==> src/rtl/led_fade_sequencer.sv <==
// led_fade_sequencer: owns the 8-bit duty levels of CHANNELS PWM generators and
// fades each one toward a commanded target at a per-channel rate.
//
// How it works:
//   - A free-running prescaler raises a one-cycle tick every TICK_DIV cycles.
//   - On each tick, a single shared step engine scans the channels, one per cycle.
//   - Commands are accepted only while the engine is idle.
//
// Handshake: a command transfers on a rising clk edge when cmd_valid and
// cmd_ready are both high. cmd_ready depends only on the FSM state (and rst),
// never on cmd_valid. A producer may hold cmd_valid and its payload until the
// transfer edge.
//
// Optional build macro:
//   LED_FADE_GAMMA_EN -- level_out carries a registered (L*(L+1))>>8 gamma
//   curve instead of the linear level. This adds one cycle of latency.
module led_fade_sequencer #(
    parameter int CHANNELS = 4,
    parameter int TICK_DIV = 25000,
    localparam int CHW     = (CHANNELS > 1) ? $clog2(CHANNELS) : 1
) (
    input  logic                  clk,
    input  logic                  rst,
    input  logic                  cmd_valid,
    output logic                  cmd_ready,
    input  logic [CHW-1:0]        cmd_chan,
    input  logic [7:0]            cmd_target,
    input  logic [7:0]            cmd_rate,
    output logic [CHANNELS*8-1:0] level_out,
    output logic [CHANNELS-1:0]   busy,
    output logic [CHANNELS-1:0]   done,
    output logic                  state_dbg
);

    localparam int PW = (TICK_DIV > 1) ? $clog2(TICK_DIV) : 1;

    typedef enum logic {
        IDLE = 1'b0,
        SCAN = 1'b1
    } state_t;

    state_t        state;
    state_t        state_nxt;
    logic [CHW-1:0] idx;
    logic          idx_last;
    logic [PW-1:0] presc;
    logic          tick;
    logic          accept;

    logic [7:0] level   [CHANNELS];
    logic [7:0] target  [CHANNELS];
    logic [7:0] rate    [CHANNELS];
    logic [7:0] ratecnt [CHANNELS];

    logic [CHANNELS-1:0] chan_hit;
    logic [CHANNELS-1:0] scan_hit;
    logic [CHANNELS-1:0] busy_nxt;
    logic [CHANNELS-1:0] busy_q;

    assign tick     = (presc == PW'(TICK_DIV - 1));
    assign idx_last = (idx == CHW'(CHANNELS - 1));
    assign accept   = cmd_valid & cmd_ready;

    // Prescaler: free-running, keeps counting while the scan is in progress.
    always_ff @(posedge clk or posedge rst) begin
        if (rst) begin
            presc <= '0;
        end else if (tick) begin
            presc <= '0;
        end else begin
            presc <= presc + 1'b1;
        end
    end

    // FSM state register.
    always_ff @(posedge clk or posedge rst) begin
        if (rst) begin
            state <= IDLE;
        end else begin
            state <= state_nxt;
        end
    end

    // FSM next state: a tick starts a scan, and the last channel ends it.
    always_comb begin
        state_nxt = state;
        case (state)
            IDLE:    if (tick) state_nxt = SCAN;
            SCAN:    if (idx_last) state_nxt = IDLE;
            default: state_nxt = IDLE;
        endcase
    end

    // FSM outputs.
    // Commands are only taken while idle. This keeps them off the scan datapath.
    always_comb begin
        cmd_ready = (state == IDLE) && !rst;
        state_dbg = (state == SCAN);
    end

    // Scan index: walks 0..CHANNELS-1 during SCAN and rests at 0 otherwise.
    always_ff @(posedge clk or posedge rst) begin
        if (rst) begin
            idx <= '0;
        end else if (state == SCAN && !idx_last) begin
            idx <= idx + 1'b1;
        end else begin
            idx <= '0;
        end
    end

    // Per-channel decode.
    // Channel numbers >= CHANNELS match no channel, so they are dropped.
    // An accepted command sets busy from the new target; this lets a rate-0
    // jump still show busy for one cycle and produce a done pulse.
    always_comb begin
        chan_hit = '0;
        scan_hit = '0;
        busy_nxt = '0;
        for (int c = 0; c < CHANNELS; c++) begin
            chan_hit[c] = accept && (int'(cmd_chan) == c);
            scan_hit[c] = (state == SCAN) && (int'(idx) == c);
            busy_nxt[c] = chan_hit[c] ? (cmd_target != level[c])
                                      : (level[c] != target[c]);
        end
    end

    // Channel registers.
    // A command reloads the target, rate and rate counter.
    // The scan then steps the level one LSB toward the target.
    always_ff @(posedge clk or posedge rst) begin
        if (rst) begin
            for (int c = 0; c < CHANNELS; c++) begin
                level[c]   <= '0;
                target[c]  <= '0;
                rate[c]    <= '0;
                ratecnt[c] <= '0;
            end
        end else begin
            for (int c = 0; c < CHANNELS; c++) begin
                if (chan_hit[c]) begin
                    target[c]  <= cmd_target;
                    rate[c]    <= cmd_rate;
                    ratecnt[c] <= cmd_rate - 8'd1;
                    if (cmd_rate == 8'd0) begin
                        level[c] <= cmd_target;
                    end
                end else if (scan_hit[c] && (level[c] != target[c])) begin
                    if (ratecnt[c] == 8'd0) begin
                        level[c]   <= (level[c] < target[c]) ? level[c] + 8'd1
                                                             : level[c] - 8'd1;
                        ratecnt[c] <= rate[c] - 8'd1;
                    end else begin
                        ratecnt[c] <= ratecnt[c] - 8'd1;
                    end
                end
            end
        end
    end

    // Busy and its one-cycle-delayed copy.
    // done is the falling edge of busy.
    always_ff @(posedge clk or posedge rst) begin
        if (rst) begin
            busy   <= '0;
            busy_q <= '0;
        end else begin
            busy   <= busy_nxt;
            busy_q <= busy;
        end
    end

    assign done = busy_q & ~busy;

`ifdef LED_FADE_GAMMA_EN
    function automatic logic [7:0] gamma8(input logic [7:0] l);
        logic [15:0] p;
        p = 16'(l) * (16'(l) + 16'd1);
        return p[15:8];
    endfunction

    // Gamma output stage: registered square-law curve, one cycle behind level.
    always_ff @(posedge clk or posedge rst) begin
        if (rst) begin
            level_out <= '0;
        end else begin
            for (int c = 0; c < CHANNELS; c++) begin
                level_out[c*8 +: 8] <= gamma8(level[c]);
            end
        end
    end
`else
    // Linear output: level registers drive the PWM generators directly.
    always_comb begin
        level_out = '0;
        for (int c = 0; c < CHANNELS; c++) begin
            level_out[c*8 +: 8] = level[c];
        end
    end
`endif

endmodule

==> config.mk <==
export PLATFORM = ihp-sg13g2
export DESIGN_NAME = led_fade_sequencer
export DESIGN_NICKNAME = d
export VERILOG_FILES = /design/src/rtl/led_fade_sequencer.sv
export SDC_FILE = /design/constraint.sdc
export NUM_CORES = 1
export LEC_CHECK = 0
export BUFFER_PORTS_ARGS = -buffer_cell sg13g2_buf_2
export CORE_MARGIN = 20
export CORE_UTILIZATION = 35
export CTS_BUF_LIST = sg13g2_buf_2 sg13g2_buf_4 sg13g2_buf_8
export CTS_CLUSTER_DIAMETER = 30
export DETAILED_ROUTE_END_ITERATION = 8
export GPL_ROUTABILITY_DRIVEN = 0
export GPL_TIMING_DRIVEN = 0
export PLACE_DENSITY = 0.58
export SLEW_MARGIN = 20
export SYNTH_ARGS = -nofsm -noshare
export SYNTH_HDL_FRONTEND = slang
export SYNTH_SLANG_ARGS = --single-unit
==> constraint.sdc <==
create_clock -name clk -period 8.9 [get_ports clk]
set_input_delay 1.78 -clock clk [delete_from_list [all_inputs] [get_ports clk]]
set_output_delay 1.78 -clock clk [all_outputs]
set_load 0.03 [all_outputs]
==> results.cfg, run 1 <==
[power_and_ir_drop]
power_density_nw_per_um2 = 94.0
power_leakage_nw = 2070
peakVddDrop_v = 0.00210
p_sw_w = 0.000433
p_int_w = 0.00157
p_comb_frac = 0.141
p_seq_frac = 0.544
total_power_w = 0.00200
clkPwrFrac = 0.315
power.share.switching = 0.216

[logic_synthesis]
synthFlopType = dfrbpq_1
yosysWarnings = 1
synth_top_cell_by_area = dfrbpq_1
synth.avg_cell_area_sq_um = 15.0
netlist_instances = 1268
netlist_area_sq_um = 19000
synth_top_area_share = 0.397
synth_area_leaders = dfrbpq_1, mux2_1, o21ai_1, xnor2_1, a21oi_1
ys_seq_area_frac = 0.397
yosys.cell_types.count = 34
ys_seq_elements = 154
syn_nets = 1289

[global_route]
antenna_found_initial = 0
grt_max_degree = 17
grtUsageTotal = 0.0807
grt_pass1_wl_microns = 69000
grt_overflow = 0
grt_pass1_vias = 9680

[layout]
fin_cells = 1465
post-route-util = 0.404
antenna_cells = 0
layout-drive-gt1-share = 0.115
fin_nets = 1482
areaGrowthSynthToFinish_pct = 12.1

[clock_network]
cts_buffers = 49
cts_resized = 0
root_buffer = buf_8
postCtsSetupRepairBufs = 0
cts.sinks = 154
clock_path_buffers = 3
clkLatencyLatePin_ns = 0.31
clk_pin_slew_ns = 0.02
hold_buffers = 0
cts_tree = done
htree_num_levels = 5

[min_path]
hp-start = busy[2]$_DFF_PP0_
hp-class = flip-flop to flip-flop
worstHoldPathCells = 0
min_to = busy_q[2]$_DFF_PP0_

[setup_path]
worstReg2RegStart = state_dbg$_DFF_PP0_
crit_arrival_ns = 2.39
ff2ff_setup_slack_ns = 6.74
reg2reg_depth = 8
critPathKind = input port to primary output
crit_start = rst
crit_required_ns = 7.12
start_kind = input port
end_kind = primary output
r2r-end = ratecnt[26]$_DFFE_PP0P_
crit_fanout = 5

[floorplan]
row_count = 60
io_pins = 63
dieArea_sq_um = 74600
die_w_microns = 273
initial_core_util = 0.360
fp.coreArea_sq_um = 52800
die_y_microns = 273
tapCellCount = 0

[sta]
period_share = 0.468
min_period_ns = 4.17
hold_violations = 0
drv_slew = 0
final-setup-viol-count = 0
relSlewSlack = 0.701
max_freq_ghz = 0.240
tightest_slew_ns = 0.751
whs_ns = 0.217
rsz0062_at_grt = no
skew_ns = 0.00710
finalSetupTns_ns = 0
drv_fanout = 1

[route]
ant_nets = 0
post_drt_via_cell_ratio = 6.76
wire_per_inst_microns = 31.3
firstDrtPassIters = 4
drtIter0Drc = 446
vias = 9909
routed_wl_microns = 45800
drc = 0

[flow_run]
maxCapViolCount = 0

[placed_design]
io_buffer_count = 49
hpwl_microns = 35000
place_inst = 1410

[outcome]
violations = fanout limit
outcome = finished, violations left
## cell usage after synthesis (all sizes together), types with 18 or more instances
cell	number
a21o	28
a21oi	85
a22oi	18
and2	26
buf	117
dfrbpq	154
inv	56
mux2	73
nand2	86
nand2b	38
nand3	41
nand3b	20
nand4	51
nor2	91
nor2b	34
nor3	51
nor4	38
o21ai	101
xnor2	53
xor2	36
## power by group through the flow
stage / Sequential, W / Clock [W] / Combinational [W]
floorplan: 0.00109 / 0 / 0.000211
global placement: 0.00111 / 0 / 0.000265
detailed placement: 0.00110 / 0 / 0.000280
CTS: 0.00109 / 0.000635 / 0.000281
global route: 0.00110 / 0.000669 / 0.000309
finish: 0.00109 / 0.000632 / 0.000283
## sequential cells by signal, indices dropped and copies added (netlist names)
| name | cells |
|---|---|
| idx | 2 |
| state_dbg | 1 |
| presc | 15 |
| rate | 32 |
| level_out | 32 |
| busy_q | 4 |
| ratecnt | 32 |
| target | 32 |
| busy | 4 |
## cell usage in the layout, fill, tap and decap left out, drive strengths merged
cell type  instances
a21o              28
nand2b            38
a221oi            17
nor4              38
nor3              51
xnor2             53
nand3             41
buf              308
inv               62
xor2              36
nand4             51
nand3b            20
or3               11
and4               8
a22oi             18
nor2              91
or4                8
and2              26
nor2b             34
or2               17
nand2             86
a21oi             85
o21ai            101
dfrbpq           154
and3              10
mux2              73
## worst max-delay path, stage by stage
cell   delay [ns]
buf_2        0.08
or2_1        0.14
buf_2        0.11
inv_1        0.10
buf_2        0.17
## metal layers
layer | wire length [microns] | global-route usage | vias to the layer above | share of wire
Metal5 | 63 | 0 | - | 0.0014
Metal3 | 21200 | 0.136 | 324 | 0.46
Metal2 | 22500 | 0.191 | 4649 | 0.49
Metal1 | - | - | 4932 | -
Metal4 | 2030 | 0.00157 | 4 | 0.044
## metrics by stage
| step | setup slack [ns] | cell area [sq um] |
|---|---|---|
| finish | 4.73 | 21300 |
| global route | 4.69 | 21300 |
| CTS | 4.73 | 21300 |
| detailed placement | 4.73 | 20100 |
| global placement | 3.03 | 19500 |
| floorplan | 4.29 | 19000 |
## cells by family (layout without fill, tap and decap cells)
| group | Yosys count | after routing | share of synthesized area |
|---|---|---|---|
| AO/OA/AOI/OAI | 249 | 249 | 0.132 |
| XOR/XNOR | 89 | 89 | 0.0680 |
| buffers and inverters | 173 | 370 | 0.0697 |
| flip-flops | 154 | 154 | 0.397 |
| multiplexers | 73 | 73 | 0.0697 |
| AND/OR/NAND/NOR | 530 | 530 | 0.264 |
## how the worst max path moves through the flow
stage,end,slack [ns],cells after the start
2_1_floorplan,busy[0]$_DFF_PP0_,4.29,1
3_3_place_gp,level_out[27]$_DFFE_PP0P_,3.03,2
3_5_place_dp,cmd_ready,4.73,5
4_1_cts,cmd_ready,4.73,5
5_1_grt,cmd_ready,4.69,5
6_report,cmd_ready,4.73,5
## layout make-up
class / count / area (sq um)
buffer: 117 / 1020
clock buffer: 49 / 1160
clock inverter: 6 / 32.7
fill: 3338 / 31500
inverter: 56 / 305
multi-input combinational: 941 / 10100
sequential: 154 / 7540
timing repair buffer: 142 / 1120
No activity file was read; power rests on OpenSTA's default activity.
==> run 2, diff against run 1 <==
--- a/config.mk
+++ b/config.mk
@@ -13,7 +13,7 @@
 export DETAILED_ROUTE_END_ITERATION = 8
 export GPL_ROUTABILITY_DRIVEN = 0
 export GPL_TIMING_DRIVEN = 0
-export PLACE_DENSITY = 0.58
+export PLACE_DENSITY = 0.6
 export SLEW_MARGIN = 20
 export SYNTH_ARGS = -nofsm -noshare
 export SYNTH_HDL_FRONTEND = slang
==> constraint.sdc (replaced) <==
create_clock -name clk -period 3.8 [get_ports clk]
set_input_delay 0.76 -clock clk [delete_from_list [all_inputs] [get_ports clk]]
set_output_delay 0.76 -clock clk [all_outputs]
set_load 0.03 [all_outputs]
==> results.cfg, run 2 (synthesis gave the netlist of run 1 again) <==
[route]
wl_metal4_microns = 2280
drtIter0Drc = 502
post_drt_via_cell_ratio = 6.72
ant_nets = 0
drc = 0
metal2_length_microns = 22500
vias = 9848
firstDrtPassIters = 4
top_layer_used = Metal5
wl_metal3_microns = 20800
wire_per_inst_microns = 31.2
routed_wl_microns = 45700

[layout]
register_area_sq_um = 7540
n_fill_cell = 3309
postLayoutCellArea_sq_um = 21300
layout_common_cells = buf_1, dfrbpq_1, o21ai_1, nor2_1, buf_2
layout-drive-gt1-share = 0.115
multi_input_area_sq_um = 10100
final_common_cell = buf_1
fin_nets = 1482
antenna_cells = 0
areaGrowthSynthToFinish_pct = 12.1

[sta]
timing.final.ws_setup_ns = 1.43
drv_fanout = 1
final-setup-viol-count = 0
tightest_slew_ns = 0.725
max_freq_ghz = 0.423
relSlewSlack = 0.711
skew_ns = 0.00709
period_share = 0.623
min_period_ns = 2.37
drv_slew = 0
hold_violations = 0
whs_ns = 0.217
rsz0062_at_grt = no

[global_route]
antenna_found_initial = 0
grt_pass1_vias = 9652
grt_max_degree = 17
grt_overflow = 0
grt_pass1_wl_microns = 68900
grtUsageTotal = 0.0804

[outcome]
outcome = finished, violations left
violations = fanout limit

[floorplan]
die_y_microns = 273
tapCellCount = 0
die_w_microns = 273
io_pins = 63
initial_core_util = 0.360
fp.coreArea_sq_um = 52800
dieArea_sq_um = 74600
row_count = 60

[power_and_ir_drop]
power_leakage_nw = 2070
peakVddDrop_v = 0.00456
power_density_nw_per_um2 = 220
total_power_w = 0.00469

[setup_path]
ff2ff_setup_slack_ns = 1.61
start_kind = input port
r2r-end = level_out[3]$_DFFE_PP0P_
critPathTopFamily = buffers and inverters
path_cells = buf_2 -> or2_1 -> buf_2 -> nor4_1 -> buf_1 -> buf_1 -> buf_1 -> buf_1 -> nand2_1 -> o21ai_1
reg2reg_depth = 13
cp_num_buf_inv = 6
worstReg2RegStart = level_out[4]$_DFFE_PP0P_
slowest_stage = nor4_1
crit_arrival_ns = 2.54
cp.depth = 10
end_kind = flip-flop
crit_start = rst
critPathKind = input port to flip-flop
crit_required_ns = 3.97
slowest_delay_ns = 0.56
crit_top_cell = buf_1
cp-endpoint = rate[27]$_DFFE_PP0P_
crit_fanout = 8

[clock_network]
root_buffer = buf_8
htree_num_levels = 5
hold_buffers = 0
cts_resized = 0
clkLatencyLatePin_ns = 0.31
cts_buffers = 49
clk_pin_slew_ns = 0.02
clock_path_buffers = 3
cts.sinks = 154
postCtsSetupRepairBufs = 0
cts_tree = done

[placed_design]
io_buffer_count = 49
hpwl_microns = 34900
place_ws_ns = 1.14
placed_area_sq_um = 20100

[min_path]
hp-class = flip-flop to flip-flop

[flow_run]
maxCapViolCount = 0
## run 2: final cells by class
type,count,share of cell area
multi-input cells,941,0.476
flip-flops and latches,154,0.354
clock buffers,49,0.0542
repair buffers,142,0.0525
plain buffers,117,0.0478
inverters,56,0.0143
clock inverters,6,0.00153
## run 2: power by group
group	switching (W)	internal (W)
Sequential	0.000130	0.00242
Clock	0.000525	0.000948
Combinational	0.000359	0.000302
## run 2: worst min-delay path by stage
stage,start,cells past startpoint,slack (ns),endpoint
2_1_floorplan,presc[1]$_DFF_PP0_,1,0.26,presc[1]$_DFF_PP0_
3_3_place_gp,busy[2]$_DFF_PP0_,0,0.21,busy_q[2]$_DFF_PP0_
3_5_place_dp,busy[2]$_DFF_PP0_,0,0.21,busy_q[2]$_DFF_PP0_
4_1_cts,busy[2]$_DFF_PP0_,0,0.22,busy_q[2]$_DFF_PP0_
5_1_grt,busy[2]$_DFF_PP0_,0,0.23,busy_q[2]$_DFF_PP0_
6_report,busy[2]$_DFF_PP0_,0,0.22,busy_q[2]$_DFF_PP0_
## run 2: routing by layer
| layer | vias to the layer above | GRT usage |
|---|---|---|
| Metal2 | 4581 | 0.192 |
| Metal5 | - | 0 |
| Metal3 | 316 | 0.133 |
| Metal4 | 4 | 0.00319 |
| Metal1 | 4947 | - |
## run 2: metrics by stage
step / util / TNS, ns / std cells
floorplan: - / 0 / 1268
global placement: 0.368 / -162.68 / 1317
detailed placement: 0.381 / 0 / 1410
CTS: 0.404 / 0 / 1465
global route: 0.404 / 0 / 1465
finish: 0.404 / 0 / 1465
==> run 3, diff against run 2 <==
==> constraint.sdc (replaced) <==
create_clock -name clk -period 2.1 [get_ports clk]
set_input_delay 0.42 -clock clk [delete_from_list [all_inputs] [get_ports clk]]
set_output_delay 0.42 -clock clk [all_outputs]
set_load 0.03 [all_outputs]
==> results.cfg, run 3 (synthesis gave the netlist of run 1 again) <==
[outcome]
outcome = finished, violations left
violations = fanout limit

[sta]
drv_slew = 0
tightest_slew_ns = 0.566
rsz0062_at_grt = no
max_freq_ghz = 0.512
relSlewSlack = 0.774
final-setup-viol-count = 0
skew_ns = 0.00774
drv_fanout = 1
timing.final.ws_setup_ns = 0.147
period_share = 0.930
min_period_ns = 1.95
hold_violations = 0

[setup_path]
ff2ff_setup_slack_ns = 0.15
critPathKind = flip-flop to flip-flop
crit_required_ns = 2.27
crit_fanout = 8
crit_arrival_ns = 2.12
worstReg2RegStart = level_out[10]$_DFFE_PP0P_
reg2reg_depth = 11
r2r-end = level_out[10]$_DFFE_PP0P_
start_kind = flip-flop
end_kind = flip-flop

[clock_network]
cts_buffers = 49
cts_tree = done
root_buffer = buf_8
cts.sinks = 154
clk_pin_slew_ns = 0.03
htree_num_levels = 5
clkLatencyLatePin_ns = 0.30
clock_path_buffers = 3
hold_buffers = 0

[placed_design]
place_ws_ns = -0.293
hpwl_microns = 34800
io_buffer_count = 49

[floorplan]
die_y_microns = 273
fp.coreArea_sq_um = 52800
row_count = 60
die_w_microns = 273
dieArea_sq_um = 74600
tapCellCount = 0
io_pins = 63
initial_core_util = 0.360

[route]
drc = 0
post_drt_via_cell_ratio = 6.79
drtIter0Drc = 535
firstDrtPassIters = 5
routed_wl_microns = 45700
vias = 9957
ant_nets = 0
wire_per_inst_microns = 31.2

[layout]
final_common_cell = buf_1
n_fill_cell = 3308
post-route-util = 0.405
fin_nets = 1484
areaGrowthSynthToFinish_pct = 12.6
layout_common_cells = buf_1, dfrbpq_1, o21ai_1, buf_2, nor2_1
antenna_cells = 0
layout-drive-gt1-share = 0.122

[global_route]
grtUsageTotal = 0.0801
grt_max_degree = 17
grt_pass1_wl_microns = 68600
antenna_found_initial = 0
grt_pass1_vias = 9760
grt_overflow = 0

[power_and_ir_drop]
power_leakage_nw = 2070
peakVddDrop_v = 0.00426
power_density_nw_per_um2 = 397
total_power_w = 0.00850

[flow_run]
maxCapViolCount = 0

[min_path]
min_to = busy_q[2]$_DFF_PP0_
hp-start = busy[2]$_DFF_PP0_
worstHoldPathCells = 0
hp-class = flip-flop to flip-flop
## run 3: where the power goes
part	switching [W]	internal, W
sequential	0.000234	0.00439
combinational	0.000656	0.000550
clock	0.000957	0.00172
## run 3: worst max path at each step
stage	start	end	slack, ns	cells after the start
finish	level_out[10]$_DFFE_PP0P_	level_out[10]$_DFFE_PP0P_	0.15	11
global route	level_out[20]$_DFFE_PP0P_	level_out[23]$_DFFE_PP0P_	0.001	13
CTS	level_out[4]$_DFFE_PP0P_	level_out[3]$_DFFE_PP0P_	0.05	13
detailed placement	rst	ratecnt[31]$_DFFE_PP0P_	-0.29	10
global placement	rst	level_out[12]$_DFFE_PP0P_	-0.59	2
floorplan	rst	busy[0]$_DFF_PP0_	0.13	1
## run 3: layout make-up
cell class                      count  area [sq um]  share of cell area
Multi-Input combinational cell    941         10200               0.476
Sequential cell                   154          7540               0.353
Clock buffer                       49          1160              0.0540
Timing Repair Buffer              144          1140              0.0534
Buffer                            117          1020              0.0477
Inverter                           56           307              0.0143
Clock inverter                      6          32.7             0.00153
## run 3: routing by layer
| metal | GRT usage | up-vias | wire (microns) |
|---|---|---|---|
| Metal1 | - | 4938 | - |
| Metal5 | 0 | - | 70 |
| Metal4 | 0.00203 | 7 | 2020 |
| Metal2 | 0.189 | 4689 | 22500 |
| Metal3 | 0.135 | 323 | 21200 |
## run 3: repair_timing
item | in CTS | in global routing
setup buffers | 0 | 3
pin swaps | 0 | 2
resized for setup | 2 | 8
endpoints found under the setup margin | 10 | 20
cloned | 0 | 0
## run 3: worst max-delay path: stages (launching register included)
cell	delay [ns]
dfrbpq_1	0.18
buf_2	0.10
buf_1	0.18
xor2_1	0.13
nor4_2	0.26
a21oi_2	0.22
a22oi_1	0.19
buf_2	0.14
buf_1	0.17
nor3_1	0.07
a21oi_1	0.07
nand3b_1	0.11
## run 3: through the flow
step	hold WS (ns)	instances	setup TNS, ns	area, sq um
after floorplan	0.257	1268	0	19000
after global placement	0.209	1317	-86.28	19500
after detailed placement	0.210	1409	-4.26	20100
after CTS	0.218	1464	0	21300
after global routing	0.222	1467	0	21400
final	0.217	1467	0	21400
